**config.mk**
```make
export PLATFORM = asap7
export DESIGN_NAME = round_robin_arbiter
export DESIGN_NICKNAME = d
export VERILOG_FILES = /design/src/rtl/round_robin_arbiter.sv
export SDC_FILE = /design/constraint.sdc
export NUM_CORES = 1
export LEC_CHECK = 0
export BUFFER_PORTS_ARGS = -buffer_cell BUFx3_ASAP7_75t_R
export CORE_AREA = 1.2 1.2 5.3 5.5
export CORNER = BC
export DETAILED_ROUTE_END_ITERATION = 10
export DIE_AREA = 0 0 6.5 6.7
export HOLD_SLACK_MARGIN = 10.0
export PLACE_DENSITY_LB_ADDON = 0.05
export SLEW_MARGIN = 20
export SYNTH_ARGS = -nofsm -noshare
export SYNTH_HDL_FRONTEND = slang
export SYNTH_SLANG_ARGS = --single-unit
```
**constraint.sdc**
```tcl
# times in ps, capacitances in fF
create_clock -name clock -period 160 [get_ports clock]
set_input_delay 32 -clock clock [delete_from_list [all_inputs] [get_ports clock]]
set_output_delay 32 -clock clock [all_outputs]
set_load 5 [all_outputs]
```
**src/rtl/round_robin_arbiter.sv**
```systemverilog
// round_robin_arbiter: registered round-robin arbiter with a valid/ready grant handshake
// Ports:
//   clock       - rising-edge clock
//   resetn      - asynchronous active-low reset
//   requests    - request vector, bit i set when requester i wants service
//   grant       - registered one-hot grant, zero whenever grant_valid is low
//   grant_valid - grant holds a winner awaiting acceptance
//   grant_ready - downstream accepts the current grant this cycle
module round_robin_arbiter #(
    parameter int WIDTH         = 4,
    parameter int WIDTH_POINTER = (WIDTH > 1) ? $clog2(WIDTH) : 1
) (
    input  logic             clock,
    input  logic             resetn,
    input  logic [WIDTH-1:0] requests,
    output logic [WIDTH-1:0] grant,
    output logic             grant_valid,
    input  logic             grant_ready
);
    logic [WIDTH_POINTER-1:0] pointer_q, pointer_d, win_idx, idx;
    logic [WIDTH-1:0]         grant_q, grant_d;
    logic                     grant_valid_q, grant_valid_d, found, load;
    // Scan from the pointer upward with explicit modulo wrap; the first set bit wins.
    always_comb begin
        found   = 1'b0;
        win_idx = '0;
        idx     = '0;
        for (int k = 0; k < WIDTH; k++) begin
            idx = WIDTH_POINTER'((int'(pointer_q) + k) % WIDTH);
            if (!found && requests[idx]) begin
                found   = 1'b1;
                win_idx = idx;
            end
        end
    end
    // A pending grant is sticky: the register only reloads when empty or accepted.
    assign load          = !grant_valid_q || grant_ready;
    assign grant_valid_d = load ? found : grant_valid_q;
    assign grant_d       = load ? (found ? (WIDTH'(1) << win_idx) : '0) : grant_q;
    assign pointer_d     = (load && found)
                         ? ((win_idx == WIDTH_POINTER'(WIDTH - 1)) ? '0 : win_idx + WIDTH_POINTER'(1))
                         : pointer_q;
    always_ff @(posedge clock or negedge resetn) begin
        if (!resetn) begin
            pointer_q     <= '0;
            grant_q       <= '0;
            grant_valid_q <= 1'b0;
        end else begin
            pointer_q     <= pointer_d;
            grant_q       <= grant_d;
            grant_valid_q <= grant_valid_d;
        end
    end
    assign grant       = grant_q;
    assign grant_valid = grant_valid_q;
endmodule

```
==> results of run 1 <==
-- kinds of logic (layout without fill, tap and decap cells) --
kind of cell	after synthesis	count (layout)	synth area share
AO/OA/AOI/OAI	15	15	0.276
XOR/XNOR	1	1	0.0291
buffers and inverters	12	29	0.0993
flip-flops	7	7	0.441
other	1	7	0.00726
AND/OR/NAND/NOR	10	10	0.148
-- stage by stage --
step / instances / utilization / hold slack, ps / area (um2) / power (mW)
final: 99 / 0.523 / 21.7 / 8.57 / 0.333
after global routing: 99 / 0.523 / 21.9 / 8.57 / 0.347
after CTS: 98 / 0.517 / 22.4 / 8.49 / 0.327
after detailed placement: 92 / 0.491 / 32.7 / 8.05 / 0.269
after global placement: 92 / 0.491 / 32.9 / 8.05 / 0.269
after floorplan: 52 / - / 15.1 / 6.28 / 0.232
-- placed cells by master (no fill, tap or decap), drive strengths merged --
cell type,count
AND3,2
AOI22,1
XNOR2,1
NAND2,3
OR4,1
OR2,2
DFFASRHQN,7
OR3,2
TIEHI,7
BUF,18
OAI21,3
OA211,1
AO221,2
AO21,5
OA21,3
INV,11
-- cell type report --
| class | instances | area share |
|---|---|---|
| clock buffer | 4 | 0.0340 |
| multi-input combinational | 26 | 0.318 |
| tap | 30 | 0.102 |
| tie | 7 | 0.0357 |
| timing repair buffer | 14 | 0.139 |
| sequential | 7 | 0.310 |
| inverter | 11 | 0.0612 |
-- critical path, cell delays in order, from the launching register on --
cell and delay [ps]:
DFFASRHQNx1 48, BUFx3 19, OA211x2 24, OAI21x1 17
XNOR2x1 18, OA21x2 17
-- layer usage --
metal	wire (um)	GRT usage
M6	0	0
M2	44	0.0759
M7	0	0
M4	9	0.0233
M3	53	0.0694
M5	4	0.0123
-- registers in the layout, indices dropped and copies added, names as in the netlist --
name	flops
grant_valid	1
pointer_q	2
grant	4
-- worst paths after layout --
check / start / end
setup / recovery: pointer_q[1] / pointer_q[1]
hold / removal: resetn / grant[0]
setup reg to reg: pointer_q[1] / pointer_q[1]
hold reg to reg: grant[0] / grant[0]
max in group asynchronous: resetn / grant[1]
min in group clock: grant_ready / grant[0]
-- timing repair --
action                                  CTS  global route
endpoints found under the hold margin     7             0
endpoints found under the setup margin    0             1
hold buffers                              2             0
setup buffers                             0             1
-- power breakdown --
group	switching (mW)	internal, mW	leakage, nW
sequential	0.0179	0.0912	0.812
clock	0.0243	0.0329	0.174
combinational	0.0857	0.0807	3.00
total	0.128	0.205	3.98
==> results.cfg, run 1 <==
[status]
status = completed

[synth]
ys_types = 18
synth_seq_cells = 7
ys_top_cells_by_area = DFFASRHQNx1 (44%), AO21x1 (5.8%), INVx1 (5.8%)
avgSynthCellArea_um2 = 0.131
yosys.area.top_type_share = 0.441
synthMostInstantiatedCell = INVx1
yosysWarnings = 1
synthCells = 46
yosys.area.top_type = DFFASRHQNx1
synthArstFlopShare = 1.00
ys_seq_area_frac = 0.441
synth_ff_type = DFFASRHQNx1
ys_top_cells_by_count = INVx1 (8), DFFASRHQNx1 (7), AO21x1 (4)
syn-cell-area_um2 = 6.02

[detailed_routing]
finalWirelength_um = 112
ant_nets = 0
via_per_inst = 4.93
wire_per_inst_um = 1.13
firstDrtPassIters = 2
drt_iter0_markers = 8
via_count = 488
drc = 0

[clock_tree]
numCtsBuffers = 3
root_buffer = BUFx2
cts_max_path_buffers = 2
insertion_delay_ps = 27
clock-sinks = 7
clkSlewWorstSetupHoldPaths_ps = 11
cts_resized = 0
cts_tree = done
htree_levels = 1

[timing]
setup-violations-final = 0
drv_slew = 0
timing_hold_violations_final = 0
layout_setup_ws_ps = 4.38
clock.fmax_mhz = 6430
finalSetupTns_ps = 0
max_slew_margin = 0.877
tightest_slew_ps = 39.5
fin_crit_ps = 156
finClkSkew_ps = 1.39
rsz0062_at_grt = no
fin_crit_sh = 0.973

[critical_path]
worstPathRequired_ps = 175
crit_type = flip-flop to flip-flop
endpoint_kind = flip-flop
start_kind = flip-flop
ff2ff_setup_slack_ps = 4
critPathArrivalTime_ps = 170
critical_path_peak_fanout = 3
ff2ff_path_depth = 5

[floorplan]
die-area_um2 = 43.6
pin_count = 12
fp.dieH_um = 6.70
fp.dieW_um = 6.50
core_area_um2 = 16.4
start_util = 0.367
fp-row-count = 15

[cells_and_area]
n_fill_cell = 97
nNetsFinal = 77
layout-drive-gt1-share = 0.406
multiInputGateArea_um2 = 2.73
antenna_cells = 0
synthToLayoutAreaGrowth_pct = 42.4
final-seq-area_um2 = 2.65

[min_path]
hold_path.class = primary input to async pin

[pwr]
leakage_nw = 3.98
ir_worst_vdd_uv = 10100
powerDensity_nw_per_um2 = 38800

[global_route]
globalRouteTotalUtil = 0.0368
grt_max_degree = 8
grt_pass1_wl_um = 196
grt_pass1_vias = 465
grt.overflow.total = 0

[placed_design]
place_congestion = 0.490
portBuffers = 11
post-place-ws_ps = 3.59
dp_hpwl_um = 87.9

[job]
drv_cap = 0
Power figures use the tool's default switching activity.
==> run 2: changes to the inputs <==
==> constraint.sdc (replaced) <==
# times in ps, capacitances in fF
create_clock -name clock -period 145 [get_ports clock]
set_input_delay 29 -clock clock [delete_from_list [all_inputs] [get_ports clock]]
set_output_delay 29 -clock clock [all_outputs]
set_load 5 [all_outputs]
==> run 2 against run 1 <==
Against the previous run: fmax decreased by 0.40%; first-iteration DRC count fell by 13%; global-route usage increased by 0.051 points; register-to-register slack worse by 16 ps; via count is 3.7% higher; sequential power increased by 9%; die area is the same; combinational power is 31% higher; clock power is 11% higher; non-clock buffer count up 4; sequential share of layout area fell by 1.6 points; the run now ends with setup timing unresolved; critical path type unchanged.
==> results.cfg, run 2 (synthesized netlist as in run 1, its figures left out) <==
[detailed_routing]
wl_m4_um = 12
ant_nets = 0
drt_iter0_markers = 7
via_count = 506
finalWirelength_um = 113
routed-wl-m3_um = 53
wire_per_inst_um = 1.10
firstDrtPassIters = 5
drc = 0
wl_m2_um = 41
via_per_inst = 4.91

[placed_design]
post-place-ws_ps = -7.31
dp_hpwl_um = 88.8
place_congestion = 0.483
portBuffers = 11

[cells_and_area]
largest_reg_flops = 4
synthToLayoutAreaGrowth_pct = 50.1
mostFrequentLayoutCells = BUFx3 (15), INVx1 (8), DFFASRHQNx1 (7), TIEHIx1 (7), BUFx2 (6)
antenna_cells = 0
n_fill_cell = 98
nNetsFinal = 81
layout-drive-gt1-share = 0.452
finish.utilization = 0.551
final_common_cell = BUFx3

[pwr]
ir_worst_vdd_uv = 8360
powerDensity_nw_per_um2 = 44200
leakage_nw = 4.38

[job]
drv_cap = 0

[critical_path]
slowest_delay_ps = 48
endpoint_kind = flip-flop
ff2ff_path_depth = 5
reg2reg_from = pointer_q[1]
slowest_stage = DFFASRHQNx1
ff2ff_setup_slack_ps = -11
critical_path_peak_fanout = 3
worstPathCellList = BUFx3 -> OA211x2 -> OAI21x1 -> XNOR2x1 -> OA21x2
worstPathRequired_ps = 160
critPathArrivalTime_ps = 171
cp.depth = 5
crit_type = flip-flop to flip-flop
worst-path-buf-inv = 1
start_kind = flip-flop
worstSetupStartpoint = pointer_q[1]
critical-path-top-delay-family = compound AO/OA/AOI/OAI gates

[timing]
drv_slew = 0
fin_crit_ps = 156
setup-violations-final = 5
clock.fmax_mhz = 6400
tightest_slew_ps = 38.2
fin_crit_sh = 1.08
max_slew_margin = 0.881
timing_hold_violations_final = 0
rsz0062_at_grt = yes
layout_setup_ws_ps = -11.2
finClkSkew_ps = 1.29

[clock_tree]
cts_max_path_buffers = 2
clock-sinks = 7
htree_levels = 1
clkSlewWorstSetupHoldPaths_ps = 11
insertion_delay_ps = 27
root_buffer = BUFx2
numCtsBuffers = 3
cts_tree = done

[status]
violations = setup timing
status = finished with violations

[global_route]
grt_max_degree = 8
grt_pass1_vias = 480
globalRouteTotalUtil = 0.0373
grt.overflow.total = 0
grt_pass1_wl_um = 197

[floorplan]
fp-row-count = 15
core_area_um2 = 16.4
pin_count = 12
fp.dieH_um = 6.70
die-area_um2 = 43.6
fp.dieW_um = 6.50
start_util = 0.367

[min_path]
hold_path.class = primary input to async pin
run 2: worst reg2reg max path, stage by stage, from the launching register on:
cell,delay [ps]
DFFASRHQNx1,48
BUFx3,19
OA211x2,24
OAI21x1,17
XNOR2x1,18
OA21x2,17
run 2: worst paths after layout:
path | to
min in group clock | grant[2]
worst max-delay path | pointer_q[1]
max in group asynchronous | grant[1]
worst min register to register | grant[0]
worst min-delay path | grant[0]
worst max register to register | pointer_q[1]
run 2: per-stage QoR:
stage          instance area (um2)  TNS (ps)  total power, mW  hold WS [ps]  std cells
5_1_grt                       9.04     -54.4            0.416          20.0        103
3_3_place_gp                  8.31     -18.2            0.310          29.5         95
3_5_place_dp                  8.31     -18.3            0.311          29.4         95
4_1_cts                       8.84     -19.9            0.383          19.1        102
6_report                      9.04     -34.4            0.400          18.7        103
2_1_floorplan                 6.28     -7.06            0.256          12.1         52
run 2: final cells by class:
class,count,area [um2],area share
flip-flops and latches,7,2.65,0.294
tie cells,7,0.306,0.0339
clock buffers,4,0.292,0.0323
repair buffers,18,1.60,0.177
well taps,30,0.875,0.0968
inverters,11,0.525,0.0581
multi-input cells,26,2.78,0.308
run 2: power by group:
group | switching, mW | internal [mW]
clock | 0.0273 | 0.0363
sequential | 0.0188 | 0.101
combinational | 0.103 | 0.114
run 2: layer usage:
metal  global-route usage  share of wire  up-vias
M1                      -              -      196
M2                 0.0802           0.36      267
M3                 0.0655           0.47       32
M4                 0.0165           0.11       11
M5                 0.0226          0.044        0
M6                      0              0        0
M7                      0              0        -
run 2: what timing repair did:
action / CTS / global route
cloned: 0 / 0
gates resized for setup: 0 / 2
setup buffers: 1 / 1
setup endpoints to repair: 5 / 6
hold buffers: 2 / 0
pin swaps: 4 / 5
endpoints found under the hold margin: 7 / 0
==> run 3: changes to the inputs <==
==> constraint.sdc (replaced) <==
# times in ps, capacitances in fF
create_clock -name clock -period 165 [get_ports clock]
set_input_delay 33 -clock clock [delete_from_list [all_inputs] [get_ports clock]]
set_output_delay 33 -clock clock [all_outputs]
set_load 5 [all_outputs]
==> run 3 against run 2 <==
Against the previous run: the flow now finishes without violations; critical endpoint unchanged; sequential cell count unchanged; wire length fell by 2.7%; clock power fell by 13%; via count fell by 8.9%; utilization down 3.4 points; sequential share of layout area rose by 1.9 points; highest routed layer unchanged; critical path depth unchanged.
==> results.cfg, run 3 (synthesized netlist as in run 1, its figures left out) <==
[timing]
whs_ps = 21.3
timing_hold_violations_final = 0
layout_setup_ws_ps = 6.92
clock.fmax_mhz = 6330
setup-violations-final = 0
max_slew_margin = 0.878
finalSetupTns_ps = 0
rsz0062_at_grt = no
fin_crit_sh = 0.958
finClkSkew_ps = 1.39
fin_crit_ps = 158
drv_slew = 0
tightest_slew_ps = 39.0

[critical_path]
ff2ff_path_depth = 5
slowest_stage = DFFASRHQNx1
worstPathRequired_ps = 180
endpoint_kind = flip-flop
critical_path_peak_fanout = 6
critPathArrivalTime_ps = 173
slowest_delay_ps = 51
ff2ff_setup_slack_ps = 7
crit_type = flip-flop to flip-flop
start_kind = flip-flop
reg2reg_from = pointer_q[1]
worstPathCellList = INVx2 -> AO221x1 -> AOI22x1 -> XNOR2x1 -> OA21x2
r2r-end = pointer_q[1]

[floorplan]
fp.dieW_um = 6.50
fp-row-count = 15
die-area_um2 = 43.6
fp.dieH_um = 6.70
core_area_um2 = 16.4
start_util = 0.367
pin_count = 12

[placed_design]
portBuffers = 11
place_area_um2 = 8.05
dp.cells = 92
dp_hpwl_um = 87.9
post-place-ws_ps = 8.59
place_congestion = 0.490

[detailed_routing]
drt_iter0_markers = 15
wl_m4_um = 8
wire_per_inst_um = 1.12
ant_nets = 0
finalWirelength_um = 110
wl_m2_um = 43
via_count = 461
firstDrtPassIters = 4
via_per_inst = 4.70
drc = 0
routed-wl-m3_um = 53

[clock_tree]
cts_tree = done
clock-sinks = 7
htree_levels = 1
root_buffer = BUFx2
cts_max_path_buffers = 2
numCtsBuffers = 3
clkSlewWorstSetupHoldPaths_ps = 11
insertion_delay_ps = 27

[cells_and_area]
final_cells = 98
largest_reg_flops = 4
final_common_cell = BUFx3
antenna_cells = 0
synthToLayoutAreaGrowth_pct = 40.9
stdcell_area_um2 = 8.49
nNetsFinal = 76
mostFrequentLayoutCells = BUFx3 (11), INVx1 (8), DFFASRHQNx1 (7), TIEHIx1 (7), BUFx2 (6)
layout-drive-gt1-share = 0.397
finish.utilization = 0.517
n_fill_cell = 99

[global_route]
grt_pass1_wl_um = 194
globalRouteTotalUtil = 0.0366
grt_max_degree = 8
grt_pass1_vias = 462
grt.overflow.total = 0

[pwr]
total_power_mw = 0.315
leakage_nw = 3.92
powerDensity_nw_per_um2 = 37100
ir_worst_vdd_uv = 9690

[status]
status = completed

[min_path]
hold_path.class = primary input to async pin

[job]
drv_cap = 0
## run 3: cell types whose count changed in the layout (fill, tap and decap cells not counted), sizes merged
cell	delta
BUF	-5
## run 3: final cells by class
type,instances,area (um2),share of cell area
tie,7,0.306,0.0361
timing repair buffer,13,1.11,0.131
sequential,7,2.65,0.313
inverter,11,0.525,0.0619
multi-input combinational,26,2.73,0.321
clock buffer,4,0.292,0.0344
tap,30,0.875,0.103
## run 3: layer usage
metal | track usage | part of all wire | vias up
M1 | - | - | 186
M2 | 0.0725 | 0.39 | 240
M3 | 0.0716 | 0.48 | 26
M4 | 0.0233 | 0.073 | 9
M5 | 0.0123 | 0.036 | 0
M6 | 0 | 0 | 0
M7 | 0 | 0 | -
## run 3: how the worst max path moves through the flow
stage            startpoint  slack, ps  cells past startpoint            to
6_report       pointer_q[1]          7                      5  pointer_q[1]
5_1_grt        pointer_q[1]          3                      5  pointer_q[1]
4_1_cts        pointer_q[1]          7                      5  pointer_q[1]
3_5_place_dp   pointer_q[1]          9                      5  pointer_q[1]
3_3_place_gp   pointer_q[1]         10                      5  pointer_q[1]
2_1_floorplan  pointer_q[1]         14                      5  pointer_q[1]
## run 3: timing repair
| item | CTS | global route |
|---|---|---|
| setup buffers | 0 | 0 |
| hold buffers | 1 | 1 |
| hold endpoints to repair | 7 | 4 |
| resized for setup | 0 | 0 |
## run 3: worst max-delay path: cells and delay by family (launching register included)
| kind | cells | cell delay (ps) |
|---|---|---|
| AOI/OAI and AO/OA | 3 | 64 |
| xor gates and xnor gates | 1 | 22 |
| buffers and inverters | 1 | 8 |
| DFF | 1 | 51 |
## run 3: power by group
| group | switching [mW] | internal [mW] | leakage [nW] | total [mW] |
|---|---|---|---|---|
| Clock | 0.0234 | 0.0319 | 0.174 | 0.0552 |
| Sequential | 0.0190 | 0.0885 | 0.812 | 0.108 |
| Combinational | 0.0794 | 0.0728 | 2.93 | 0.152 |
